==> src/rtl/msg_encryptor.sv <==
// Vigenere-style byte encryptor: loads a plaintext and key buffer, then emits
// one uppercase-shifted ciphertext byte per clock into a parallel output bus.
module msg_encryptor #(
    parameter int MSG_LEN = 22,
    parameter int SEC_LEN = 3,
    localparam int AW = (MSG_LEN > 1) ? $clog2(MSG_LEN) : 1,
    localparam int KW = (SEC_LEN > 1) ? $clog2(SEC_LEN) : 1
) (
    input  logic                 clk,
    input  logic                 rst,
    input  logic                 msg_wr,
    input  logic [AW-1:0]        msg_addr,
    input  logic [7:0]           msg_data,
    input  logic                 key_wr,
    input  logic [KW-1:0]        key_addr,
    input  logic [7:0]           key_data,
    input  logic                 start,
    output logic                 busy,
    output logic                 done,
    output logic                 out_valid,
    output logic [MSG_LEN*8-1:0] text_out
);

    typedef enum logic [0:0] {S_IDLE = 1'b0, S_RUN = 1'b1} state_t;

    localparam logic [AW-1:0] LAST_IDX = AW'(MSG_LEN - 1);
    localparam logic [KW-1:0] LAST_KEY = KW'(SEC_LEN - 1);
    localparam logic [AW:0]   MSG_LIM  = (AW + 1)'(MSG_LEN);
    localparam logic [KW:0]   KEY_LIM  = (KW + 1)'(SEC_LEN);

    // Shift uppercase letters by the key amount; everything else passes through.
    function automatic logic [7:0] enc_byte(input logic [7:0] p, input logic [7:0] k);
        logic [5:0] s;
        logic [5:0] sum;
        logic [7:0] r;
        if ((k >= 8'd65) && (k <= 8'd90)) begin
            s = 6'(k - 8'd65);
        end else begin
            s = 6'(k % 8'd26);
        end
        if ((p >= 8'd65) && (p <= 8'd90)) begin
            sum = 6'(p - 8'd65) + s;
            if (sum >= 6'd26) begin
                sum = sum - 6'd26;
            end else begin
                sum = sum;
            end
            r = 8'd65 + {2'b00, sum};
        end else begin
            r = p;
        end
        return r;
    endfunction

    state_t          r_state;
    logic [AW-1:0]   r_idx;
    logic [KW-1:0]   r_kidx;
    logic            r_busy;
    logic            r_done;
    logic            r_valid;
    logic [7:0]      r_text_in [MSG_LEN];
    logic [7:0]      r_secret  [SEC_LEN];
    logic [7:0]      r_out     [MSG_LEN];

    logic            w_msg_addr_ok;
    logic            w_key_addr_ok;
    logic [7:0]      w_enc;

    assign w_msg_addr_ok = ({1'b0, msg_addr} < MSG_LIM);
    assign w_key_addr_ok = ({1'b0, key_addr} < KEY_LIM);
    assign w_enc         = enc_byte(r_text_in[r_idx], r_secret[r_kidx]);

    assign busy      = r_busy;
    assign done      = r_done;
    assign out_valid = r_valid;

    for (genvar g = 0; g < MSG_LEN; g++) begin : g_out
        assign text_out[8*g +: 8] = r_out[g];
    end

    // Buffer loading, encryption sequencing and status flags.
    always_ff @(posedge clk) begin
        if (rst) begin
            r_state <= S_IDLE;
            r_idx   <= '0;
            r_kidx  <= '0;
            r_busy  <= 1'b0;
            r_done  <= 1'b0;
            r_valid <= 1'b0;
            for (int i = 0; i < MSG_LEN; i++) begin
                r_text_in[i] <= 8'd0;
                r_out[i]     <= 8'd0;
            end
            for (int j = 0; j < SEC_LEN; j++) begin
                r_secret[j] <= 8'd0;
            end
        end else begin
            r_done <= 1'b0;
            case (r_state)
                S_IDLE: begin
                    if (msg_wr && w_msg_addr_ok) begin
                        r_text_in[msg_addr] <= msg_data;
                    end
                    if (key_wr && w_key_addr_ok) begin
                        r_secret[key_addr] <= key_data;
                    end
                    if (start) begin
                        r_state <= S_RUN;
                        r_idx   <= '0;
                        r_kidx  <= '0;
                        r_busy  <= 1'b1;
                        r_valid <= 1'b0;
                    end
                end
                S_RUN: begin
                    r_out[r_idx] <= w_enc;
                    r_kidx <= (r_kidx == LAST_KEY) ? '0 : r_kidx + 1'b1;
                    if (r_idx == LAST_IDX) begin
                        r_state <= S_IDLE;
                        r_busy  <= 1'b0;
                        r_done  <= 1'b1;
                        r_valid <= 1'b1;
                    end else begin
                        r_idx <= r_idx + 1'b1;
                    end
                end
                default: begin
                    r_state <= S_IDLE;
                    r_busy  <= 1'b0;
                end
            endcase
        end
    end

endmodule

==> config.mk <==
export PLATFORM = ihp-sg13g2
export DESIGN_NAME = msg_encryptor
export DESIGN_NICKNAME = d
export VERILOG_FILES = /design/src/rtl/msg_encryptor.sv
export SDC_FILE = /design/constraint.sdc
export NUM_CORES = 1
export LEC_CHECK = 0
export BUFFER_PORTS_ARGS = -buffer_cell sg13g2_buf_4
export CAP_MARGIN = 0
export CORE_MARGIN = 20
export CORE_UTILIZATION = 44
export CTS_CLUSTER_SIZE = 4
export DETAILED_ROUTE_END_ITERATION = 8
export PLACE_DENSITY = 0.62
export SYNTH_ARGS = -nofsm -noshare
export SYNTH_HDL_FRONTEND = slang
export SYNTH_SLANG_ARGS = --single-unit
==> constraint.sdc <==
create_clock -name clk -period 6.6 [get_ports clk]
set_clock_uncertainty 0.1 [all_clocks]
set_input_delay 1.98 -clock clk [delete_from_list [all_inputs] [get_ports clk]]
set_output_delay 1.98 -clock clk [all_outputs]
set_load 0.02 [all_outputs]
After elaboration in Yosys (flattened, before gate mapping)
Memories as Yosys holds them, arrays and structs flattened. A register that Yosys moved wholly into a read port is not among the register bits.
Index checks and enable logic that the tools add are counted.
{"block": "word_totals", "ff_bits": 11, "latch_bits": 0, "ram_bits": 376, "romBits": 0, "in_bits": 28, "out_inout_bits": 179, "word_cells": 86, "memories": 3}
{"memory": "r_out", "words": 22, "word_bits": 8, "rd": 22, "rd_clocked_by_memory_dff": 0, "write_ports": 22, "line_no": "63", "source": "logic [7:0] r_out [MSG_LEN];"}
{"memory": "r_text_in", "words": 22, "word_bits": 8, "rd": 1, "rd_clocked_by_memory_dff": 1, "write_ports": 22, "line_no": "61", "source": "logic [7:0] r_text_in [MSG_LEN];"}
{"memory": "r_secret", "words": 3, "word_bits": 8, "rd": 1, "rd_clocked_by_memory_dff": 1, "write_ports": 3, "line_no": "62", "source": "logic [7:0] r_secret [SEC_LEN];"}
{"block": "op_classes", "add_sub_neg": 7, "multipliers": 0, "n_div": 1, "magnitude_cmp": 7, "n_eq_ne": 5, "shift": 0, "n_mux": 46, "bitwise": 1, "reduce_logical": 10}
{"cell": "2-to-1 mux 8 bit", "n": 4}
{"cell": "2-to-1 mux 5 bit", "n": 6}
{"cell": "OR reduction 8 bit", "n": 3}
{"cell": "2-to-1 mux 1 bit", "n": 23}
{"cell": "2-to-1 mux 6 bit", "n": 3}
{"cell": ">= comparator 8 x 7 -> 1 bit (second input constant)", "n": 2}
{"cell": "less-or-equal comparator 8 x 7 -> 1 bit (second input constant)", "n": 2}
{"cell": "subtractor 6 x 1 -> 6 bit (second input constant)", "n": 2}
{"cell": "2-to-1 mux 2 bit", "n": 5}
{"cell": "case mux 5 bit (2 select lines)", "n": 1}
{"cell": "adder 7 x 6 -> 8 bit (first input constant)", "n": 1}
{"cell": "modulo 8 x 5 -> 8 bit (second input constant)", "n": 1}
{"cell": "adder 6 bit", "n": 1}
{"cell": ">= comparator 6 x 5 -> 1 bit (second input constant)", "n": 1}
{"cell": "case mux 1 bit (2 select lines)", "n": 3}
{"cell": "subtractor 6 x 5 -> 6 bit (second input constant)", "n": 1}
{"cell": "adder 5 x 1 -> 5 bit (second input constant)", "n": 1}
{"cell": "== test 5 bit (second input constant)", "n": 1}
{"cell": "less-than comparator 5 bit (second input constant)", "n": 1}
{"cell": "logical AND 1 bit", "n": 4}
{"cell": "!= test 2 bit (second input constant)", "n": 2}
{"cell": "case mux 2 bit (2 select lines)", "n": 1}
{"cell": "AND reduction 2 bit", "n": 2}
{"cell": "adder 2 x 1 -> 2 bit (second input constant)", "n": 1}
{"cell": "5 further kinds", "n": 5}

Longest topological paths before layout
Gate-level depths: netlist (run 1).
{"block": "logic_depth", "depth_word": 10, "depth_mapped": 28, "depth_no_buf": 17}

Worst setup path after synthesis (run 1)
Ideal clock, no wire load.
{"block": "synth_path", "path_kind": "input port to flip-flop", "start": "input rst", "end": "memory r_text_in[19][6]", "setup_time_ps": 128, "arrival_ps": 3100, "required_time_ps": 6372, "setup_slack_ps": 3272, "stages": 10, "n_path_buf": 4, "path_cell_list": "buf_1 > nor2_1 > nand3b_1 > buf_1 > nor3_1 > nor2b_1 > buf_1 > buf_1 > nand2_1 > o21ai_1"}
{"item": "start: declaration", "line_no": "10", "source": "input logic rst,"}
{"item": "end: declaration", "line_no": "61"}

==> impl_metrics.env, run 1 <==
export IMPL_status="finished with violations"
export IMPL_violations="max-fanout violations"
export IMPL_track_usage_pct=9.53
export IMPL_drt_iter0_markers=811
export IMPL_dp_cells=2730
export IMPL_drv_cap=0
export IMPL_ctsHoldBuffers=0
export IMPL_seq_area_mm2=0.0193
export IMPL_start_util_pct=44.6
export IMPL_diodes=0
export IMPL_period_needed_ns=4.88
export IMPL_std_cell_rows=78
export IMPL_clk_pin_slew_ns=0.02
export IMPL_nWellTaps=0
export IMPL_ys_warn_count=4
export IMPL_drt_pass1_iter_count=4
export IMPL_area_growth_syn_to_layout_pct=27.0
export IMPL_worstMarginPinSlew_ns=1.15
export IMPL_required_ns=6.72
export IMPL_finalWirelength_mm=84.6
export IMPL_critical_path_class="flop to flop"
export IMPL_placement_io_buffers=206
export IMPL_drv_slew=0
export IMPL_fin_crit_sh_pct=74.0
export IMPL_ys_seq_area_share_pct=49.2
export IMPL_grt_ovfl_total=0
export IMPL_end_kind="flop"
export IMPL_gp_congestion=0.545
export IMPL_clock_sinks=394
export IMPL_drc=0
export IMPL_tns_ns=0
export IMPL_grt_max_degree=17
export IMPL_p_per_area_mw_per_mm2=149
export IMPL_core_area_mm2=0.0879
export IMPL_ir_drop_uv=11400
export IMPL_cts_setup_buffers=0
export IMPL_postSynthCellCount=2180
export IMPL_finalHoldViolations=0
export IMPL_fin_cells=2860
export IMPL_multiInputGateArea_mm2=0.0170
export IMPL_ctsHtreeMaxLevel=4
export IMPL_hold_class="flop to flop"
export IMPL_final_antenna_net_count=0
export IMPL_p_leak_uw=2.75
export IMPL_grt_pass1_vias=17452
export IMPL_cp_max_fo=8
export IMPL_ctsResizeCount=0
export IMPL_viasPerCell=5.98
export IMPL_grt_pass1_wl_mm=129
export IMPL_cts_tree="done"
export IMPL_io_pin_count=207
export IMPL_dieHeight_um=339
export IMPL_drv_fanout=1
export IMPL_ys_types=41
export IMPL_syn_avg_cell_area_um2=18.0
export IMPL_layout_drive_gt1_share_pct=12.4
export IMPL_fmax_ghz=0.205
export IMPL_grt_antenna_before_repair=0
export IMPL_dieWidth_um=339
export IMPL_hold_ws_ns=0.184
export IMPL_clock_root_buffer="buf_16"
export IMPL_pre_cts_ws_ns=1.79
export IMPL_rsz0062_at_grt="false"
export IMPL_setup_viol_count_final=0
export IMPL_synth_area_mm2=0.0392
export IMPL_final_nets=2876
export IMPL_setup_ws_ns=1.72
export IMPL_hpwl_mm=65.0
export IMPL_clock_latency_ns=0.34
export IMPL_utilization_pct=56.7
export IMPL_nFillCells=4585
export IMPL_vias=17109
export IMPL_layout_cells_most_common_list="dfrbpq_1, tiehi, o21ai_1, buf_1, buf_4"
export IMPL_wl_per_cell_um=29.6
export IMPL_critPathArrivalTime_ns=5.00
export IMPL_die_area_mm2=0.115
export IMPL_cts_buffer_depth=3
export IMPL_synth_flop_cell="dfrbpq_1"
export IMPL_numCtsBuffers=116
export IMPL_cp_start_kind="flop"
export IMPL_slew_limit_headroom_pct=54.3
export IMPL_ys_ff_latch=394
==> synthesized netlist by cell type (all sizes together) (6+ instances only) <==
library cell	n	share of area [%]
a21o	8	0.26
a21oi	44	1.1
a221oi	20	0.74
a22oi	53	1.5
and2	15	0.35
and3	6	0.19
and4	8	0.30
buf	282	7.1
dfrbpq	394	49
inv	22	0.32
mux2	195	9.0
mux4	42	4.1
nand2	167	3.1
nand2b	97	2.3
nand3	20	0.46
nand3b	124	4.0
nand4	7	0.19
nor2	99	1.8
nor2b	203	4.7
nor3	44	1.1
nor4	17	0.53
o21ai	276	6.4
xnor2	16	0.59
xor2	7	0.26
==> worst max-delay path: stages, from the launching register on <==
cell,delay [ns]
dfrbpq_1,0.23
buf_1,0.21
mux2_2,0.23
a22oi_1,0.25
buf_1,0.20
buf_1,0.19
nor2_1,0.07
a221oi_1,0.20
nand2_1,0.13
o21ai_1,0.24
nor2_1,0.09
a221oi_1,0.41
and3_2,0.26
and3_1,0.15
a221oi_1,0.07
or4_1,0.19
a22oi_1,0.25
mux2_1,0.22
nor3_1,0.27
buf_1,0.21
buf_1,0.17
buf_1,0.21
o21ai_1,0.11
nand2b_1,0.05
==> where the power goes <==
| group | internal [µW] | total [µW] | switching, µW |
|---|---|---|---|
| Sequential | 3260 | 3260 | 6.47 |
| Combinational | 119 | 316 | 197 |
| Clock | 2820 | 3840 | 1010 |
| Total | 6200 | 7420 | 1220 |
==> final timing paths <==
kind,startpoint,to,slack [ns],cells past startpoint
max,flop,r_out[4][4],1.72,23
min,r_out[21][5],r_out[21][5],0.18,2
max reg2reg,flop,r_out[4][4],1.72,23
min reg2reg,r_out[21][5],r_out[21][5],0.18,2
==> final cells by class <==
| cell class | count | area share (%) |
|---|---|---|
| clock buffer | 129 | 11.7 |
| sequential | 394 | 38.7 |
| multi-input combinational | 1481 | 34.1 |
| tie | 394 | 5.74 |
| clock inverter | 1 | 0.0146 |
| inverter | 22 | 0.251 |
| timing repair buffer | 439 | 9.40 |
==> flip-flops by register name, indices dropped and copies added (netlist names), named ones only <==
name and count:
r_state 1, r_out 176, r_secret 24, r_text_in 176
out_valid 1, r_kidx 2, busy 1, done 1
r_idx 5
==> metrics by stage <==
step                total power, µW  area [µm²]
floorplan                      3570       42100
CTS                            7430       49800
global route                   7580       49800
global placement               3590       44000
finish                         7420       49800
detailed placement             3590       44000
==> logic make-up after synthesis <==
kind of cell,synth area share (%)
compound gates,9.93
xor+xnor,0.851
buf+inv,7.44
flops,49.2
mux,13.1
other cells,0.0185
simple gates,19.4
==> layer usage <==
metal / vias to the layer above / share of wire, % / GRT usage, % / wire length (µm)
Metal5: - / 0.025 / 0 / 21
Metal4: 3 / 2.5 / 0.154 / 2090
Metal3: 329 / 44 / 15.4 / 37500
Metal2: 7963 / 53 / 23.3 / 45000
Metal1: 8814 / - / - / -
Power figures use the tool's default switching activity.
==> run 2: changes to the inputs <==
--- a/config.mk
+++ b/config.mk
@@ -11,7 +11,7 @@
 export CORE_UTILIZATION = 44
 export CTS_CLUSTER_SIZE = 4
 export DETAILED_ROUTE_END_ITERATION = 8
-export PLACE_DENSITY = 0.62
+export PLACE_DENSITY = 0.65
 export SYNTH_ARGS = -nofsm -noshare
 export SYNTH_HDL_FRONTEND = slang
 export SYNTH_SLANG_ARGS = --single-unit
==> constraint.sdc (replaced) <==
create_clock -name clk -period 4.2 [get_ports clk]
set_clock_uncertainty 0.1 [all_clocks]
set_input_delay 1.26 -clock clk [delete_from_list [all_inputs] [get_ports clk]]
set_output_delay 1.26 -clock clk [all_outputs]
set_load 0.02 [all_outputs]
==> impl_metrics.env, run 2 (synthesis results as in run 1) <==
export IMPL_nWellTaps=0
export IMPL_slew_limit_headroom_pct=69.9
export IMPL_reg2reg_slack_ns=0.29
export IMPL_ctsHtreeMaxLevel=4
export IMPL_vias=17588
export IMPL_drt_pass1_iter_count=5
export IMPL_drt_iter0_markers=1015
export IMPL_cts_buffer_depth=3
export IMPL_hold_ws_ns=0.186
export IMPL_placement_io_buffers=206
export IMPL_gp_congestion=0.545
export IMPL_start_util_pct=44.6
export IMPL_track_usage_pct=9.57
export IMPL_clock_sinks=394
export IMPL_critPathArrivalTime_ns=4.02
export IMPL_numCtsBuffers=116
export IMPL_ctsHoldBuffers=0
export IMPL_rr_worst_depth=21
export IMPL_area_growth_syn_to_layout_pct=28.4
export IMPL_grt_pass1_wl_mm=130
export IMPL_die_area_mm2=0.115
export IMPL_dieWidth_um=339
export IMPL_hpwl_mm=65.3
export IMPL_grt_antenna_before_repair=0
export IMPL_drv_slew=0
export IMPL_grt_max_degree=17
export IMPL_fin_crit_sh_pct=93.0
export IMPL_cts_tree="done"
export IMPL_period_needed_ns=3.91
export IMPL_fmax_ghz=0.256
export IMPL_wl_per_cell_um=29.3
export IMPL_finalWirelength_mm=85.5
export IMPL_drv_cap=0
export IMPL_clock_latency_ns=0.35
export IMPL_finalHoldViolations=0
export IMPL_dpl_cell_area_mm2=0.0443
export IMPL_drc=0
export IMPL_required_ns=4.32
export IMPL_clock_root_buffer="buf_16"
export IMPL_final_nets=2930
export IMPL_grt_ovfl_total=0
export IMPL_worstMarginPinSlew_ns=0.754
export IMPL_status="finished with violations"
export IMPL_mostFrequentLayoutCell="tiehi"
export IMPL_dieHeight_um=339
export IMPL_layout_cells_most_common_list="tiehi, dfrbpq_1, o21ai_1, buf_1, buf_4"
export IMPL_hold_end="r_out[21][6]"
export IMPL_p_per_area_mw_per_mm2=232
export IMPL_core_area_mm2=0.0879
export IMPL_viasPerCell=6.04
export IMPL_critical_path_class="flop to flop"
export IMPL_top_regs="r_out (176), r_text_in (176), r_secret (24)"
export IMPL_final_antenna_net_count=0
export IMPL_layout_drive_gt1_share_pct=13.6
export IMPL_final_area_mm2=0.0503
export IMPL_nFillCells=4537
export IMPL_drv_fanout=1
export IMPL_rr_endpoint="r_out[0][4]"
export IMPL_grt_pass1_vias=17809
export IMPL_total_power_uw=11700
export IMPL_clk_pin_slew_ns=0.02
export IMPL_hold_depth=2
export IMPL_io_pin_count=207
export IMPL_cp_start_kind="flop"
export IMPL_end_kind="flop"
export IMPL_ir_drop_uv=4840
export IMPL_cp_max_fo=8
export IMPL_p_leak_uw=2.73
export IMPL_min_from="r_out[21][6]"
export IMPL_hold_class="flop to flop"
export IMPL_std_cell_rows=78
export IMPL_diodes=0
export IMPL_setup_viol_count_final=0
export IMPL_violations="max-fanout violations"
## run 2: how the worst max path moves through the flow
| stage | startpoint | end | slack [ns] | depth (start not counted) |
|---|---|---|---|---|
| final | flop | r_out[0][4] | 0.29 | 21 |
| after global routing | flop | r_out[11][2] | -0.005 | 23 |
| after CTS | flop | r_out[2][4] | 0.09 | 23 |
| after detailed placement | flop | r_out[3][4] | 0.13 | 23 |
| after global placement | flop | r_out[1][4] | 0.21 | 23 |
| after floorplan | flop | r_out[21][2] | 0.97 | 27 |
## run 2: critical path, cell delays in order (launching register included)
cell,delay (ns)
dfrbpq_1,0.34
buf_8,0.18
buf_4,0.16
buf_8,0.11
buf_4,0.16
mux4_1,0.19
mux4_1,0.23
a21oi_1,0.32
inv_1,0.13
or3_1,0.24
a22oi_1,0.11
o21ai_1,0.12
or2_1,0.16
or4_1,0.19
a22oi_1,0.12
buf_1,0.15
mux2_1,0.18
nor3_1,0.11
buf_2,0.16
buf_2,0.16
o21ai_1,0.09
nand2b_1,0.05
## run 2: layout make-up
cell class | instances | area, µm² | share of cell area (%)
Sequential cell | 394 | 19300 | 38.3
Inverter | 22 | 125 | 0.249
Tie cell | 394 | 2860 | 5.68
Multi-Input combinational cell | 1481 | 17000 | 33.8
Clock buffer | 129 | 5850 | 11.6
Clock inverter | 1 | 7.26 | 0.0144
Timing Repair Buffer | 493 | 5190 | 10.3
## run 2: what timing repair did
item	CTS	global route
setup buffers	0	23
endpoints found under the setup margin	0	84
resized for setup	0	14
## run 2: power breakdown
part | internal, µW | switching (µW)
Clock | 4430 | 1580
Combinational | 205 | 319
Sequential | 5120 | 11.1
## run 2: stage by stage
| stage | instances | TNS [ns] | util [%] | setup WS, ns |
|---|---|---|---|---|
| floorplan | 2573 | 0 | - | 0.970 |
| global route | 2914 | -0.00803 | 57.3 | -0.00453 |
| detailed placement | 2761 | 0 | 50.4 | 0.133 |
| finish | 2914 | 0 | 57.3 | 0.295 |
| global placement | 2761 | 0 | 50.4 | 0.207 |
| CTS | 2891 | 0 | 57.0 | 0.0915 |
## run 2: layer usage
layer	wire length, µm	track usage (%)	up-vias
Metal2	45400	24.0	8189
Metal4	2940	0.0954	4
Metal5	28	0	-
Metal3	37200	15.1	473
Metal1	-	-	8922
==> run 3: changes to the inputs <==
--- a/config.mk
+++ b/config.mk
@@ -5,13 +5,15 @@
 export SDC_FILE = /design/constraint.sdc
 export NUM_CORES = 1
 export LEC_CHECK = 0
+export ABC_AREA = 1
 export BUFFER_PORTS_ARGS = -buffer_cell sg13g2_buf_4
 export CAP_MARGIN = 0
 export CORE_MARGIN = 20
 export CORE_UTILIZATION = 44
-export CTS_CLUSTER_SIZE = 4
+export CTS_BUF_LIST = sg13g2_buf_8 sg13g2_buf_16
+export CTS_CLUSTER_SIZE = 6
 export DETAILED_ROUTE_END_ITERATION = 8
-export PLACE_DENSITY = 0.65
+export PLACE_DENSITY = 0.66
 export SYNTH_ARGS = -nofsm -noshare
 export SYNTH_HDL_FRONTEND = slang
 export SYNTH_SLANG_ARGS = --single-unit
==> impl_metrics.env, run 3 <==
export IMPL_seq_area_mm2=0.0193
export IMPL_use_metal3_pct=16.8
export IMPL_p_seq_share_pct=48.8
export IMPL_die_area_mm2=0.100
export IMPL_ys_warn_count=4
export IMPL_setup_ws_ns=0.312
export IMPL_switching_share_pct=17.6
export IMPL_numCtsBuffers=83
export IMPL_cp_max_fo=8
export IMPL_track_usage_pct=9.93
export IMPL_switching_power_uw=1860
export IMPL_yosysTopAreaCell="dfrbpq_1"
export IMPL_status="finished with violations"
export IMPL_synth_flop_cell="dfrbpq_1"
export IMPL_grt_busiest_layer="Metal2"
export IMPL_ys_ff_latch=394
export IMPL_final_nets=2859
export IMPL_final_area_mm2=0.0437
export IMPL_finalHoldViolations=0
export IMPL_nWellTaps=0
export IMPL_min_from="r_text_in[18][2]"
export IMPL_dieHeight_um=317
export IMPL_p_per_area_mw_per_mm2=241
export IMPL_p_comb_share_pct=6.9
export IMPL_core_area_mm2=0.0752
export IMPL_yosys_area_share_simple_pct=21.3
export IMPL_clock_sinks=394
export IMPL_crit_family="simple AND/OR/NAND/NOR gates"
export IMPL_end_kind="flop"
export IMPL_critPathArrivalTime_ns=4.08
export IMPL_std_cell_rows=72
export IMPL_p_int_uw=8670
export IMPL_rr_endpoint="r_out[4][4]"
export IMPL_hold_end="r_text_in[18][2]"
export IMPL_grt_pass1_wl_mm=117
export IMPL_reg2reg_slack_ns=0.31
export IMPL_clock_latency_ns=0.41
export IMPL_p_clk_share_pct=44.3
export IMPL_viasPerCell=5.60
export IMPL_grt_ovfl_total=0
export IMPL_violations="max-fanout violations"
export IMPL_ys_top_cells_by_area="dfrbpq_1, nand2_1, o21ai_1, inv_1, buf_1"
export IMPL_hold_ws_ns=0.184
export IMPL_ir_drop_uv=10300
export IMPL_area_growth_syn_to_layout_pct=29.7
export IMPL_drc=0
export IMPL_p_leak_uw=2.25
export IMPL_top_regs="r_out (176), r_text_in (176), r_secret (24)"
export IMPL_grt_antenna_before_repair=0
export IMPL_cts_buffer_depth=3
export IMPL_vias=15933
export IMPL_rr_worst_depth=35
export IMPL_synth_compound_area_share_pct=13.5
export IMPL_ctsHtreeMaxLevel=4
export IMPL_required_ns=4.39
export IMPL_synth_common_cells="nand2_1, dfrbpq_1, o21ai_1"
export IMPL_fmax_ghz=0.257
export IMPL_wl_per_cell_um=27.2
export IMPL_mostFrequentLayoutCell="nand2_1"
export IMPL_critical_path_class="flop to flop"
export IMPL_synth_most_common_cell="nand2_1"
export IMPL_cp_common_cell="nand2_2"
export IMPL_start_util_pct=44.8
export IMPL_cts_tree="done"
export IMPL_layout_cells_most_common_list="nand2_1, dfrbpq_1, tiehi, o21ai_1, inv_1"
export IMPL_grt_max_degree=17
export IMPL_pre_cts_ws_ns=0.176
export IMPL_hpwl_mm=59.7
export IMPL_layout_drive_gt1_share_pct=14.0
export IMPL_finalWirelength_mm=77.3
export IMPL_max_stage_delay_ns=0.24
export IMPL_io_pin_count=207
export IMPL_hold_class="flop to flop"
export IMPL_final_antenna_net_count=0
export IMPL_yosysTopAreaCellShare_pct=57.2
export IMPL_cp_start_kind="flop"
export IMPL_dieWidth_um=317
export IMPL_drv_fanout=1
export IMPL_drt_pass1_iter_count=5
export IMPL_drv_cap=0
export IMPL_diodes=0
export IMPL_multiInputGateArea_mm2=0.0120
export IMPL_slew_limit_headroom_pct=77.0
export IMPL_placement_io_buffers=206
export IMPL_grt_pass1_vias=16254
export IMPL_ys_types=30
export IMPL_synth_comb_area_leader="simple AND/OR/NAND/NOR gates"
export IMPL_drv_slew=0
export IMPL_clk_pin_slew_ns=0.02
export IMPL_grt_use_metal2_pct=23.3
export IMPL_gp_congestion=0.560
export IMPL_hold_depth=2
export IMPL_postSynthCellCount=2172
export IMPL_crit_slowest_cell="dfrbpq_1"
export IMPL_fin_crit_sh_pct=92.6
export IMPL_synth_area_mm2=0.0337
export IMPL_period_needed_ns=3.89
export IMPL_synth_mux_area_fraction_pct=0
export IMPL_setup_viol_count_final=0
export IMPL_ys_seq_area_share_pct=57.2
export IMPL_dpl_cell_area_mm2=0.0392
export IMPL_nFillCells=4028
export IMPL_synthXorXnorAreaFrac_pct=0.646
export IMPL_path_buf_inv=2
export IMPL_clock_root_buffer="buf_8"
export IMPL_use_metal4_pct=0.239
export IMPL_worstMarginPinSlew_ns=0.576
export IMPL_syn_avg_cell_area_um2=15.5
export IMPL_drt_iter0_markers=777
[run 3: changes by cell type after synthesis, moves of 108 or more]
cell      delta
o21ai_1    +108
nor2b_1    -179
nand3b_1   -120
nand2_1    +314
inv_1      +212
mux2_1     -192
[run 3: cell type report]
| type | instances | share of cell area (%) |
|---|---|---|
| inverters | 236 | 2.96 |
| flip-flops and latches | 394 | 44.1 |
| multi-input cells | 1394 | 27.3 |
| repair buffers | 328 | 9.04 |
| clock inverters | 1 | 0.0166 |
| tie cells | 394 | 6.54 |
| clock buffers | 97 | 10.0 |
[run 3: worst max path at each step]
| stage | endpoint | cells past startpoint | slack, ns |
|---|---|---|---|
| 2_1_floorplan | r_out[0][4] | 37 | 0.99 |
| 3_3_place_gp | r_out[1][2] | 35 | 0.41 |
| 3_5_place_dp | r_out[20][2] | 36 | 0.18 |
| 4_1_cts | r_out[20][2] | 36 | 0.16 |
| 5_1_grt | r_out[4][4] | 40 | -0.01 |
| 6_report | r_out[4][4] | 35 | 0.31 |
[run 3: power by group through the flow]
| stage | registers (µW) | clock network [µW] | logic (µW) |
|---|---|---|---|
| floorplan | 5170 | 0 | 532 |
| global placement | 5170 | 0 | 688 |
| detailed placement | 5170 | 0 | 702 |
| CTS | 5140 | 4690 | 706 |
| global route | 5140 | 4850 | 816 |
| finish | 5140 | 4670 | 730 |
[run 3: timing repair]
item                       in CTS  in global routing
setup endpoints to repair       0                 80
setup buffers                   0                 14
hold buffers                    0                  0
resized for setup               0                 12
[run 3: tightest hold or removal path, stage by stage, from the launching register on]
cell and delay (ns):
dfrbpq_1 0.17, nand2_1 0.04, o21ai_1 0.04
[run 3: metrics by stage]
stage | util, % | total power [µW] | cells | TNS (ns)
4_1_cts | 57.9 | 10500 | 2830 | 0
3_5_place_dp | 52.1 | 5870 | 2732 | 0
6_report | 58.1 | 10500 | 2844 | 0
3_3_place_gp | 52.1 | 5860 | 2732 | 0
2_1_floorplan | - | 5700 | 2565 | 0
5_1_grt | 58.1 | 10800 | 2844 | -0.0360
[run 3: kinds of logic (layout without fill, tap and decap cells)]
group / Yosys count / in the layout
DFF: 394 / 394
buffers and inverters: 383 / 662
and+or+nand+nor: 895 / 895
AOI/OAI and AO/OA: 484 / 484
other: 1 / 394
xor gates and xnor gates: 15 / 15
[run 3: routing by layer]
layer	part of all wire [%]	wire, µm
Metal5	0.13	97
Metal4	3.2	2480
Metal3	47	36300
Metal2	50	38500
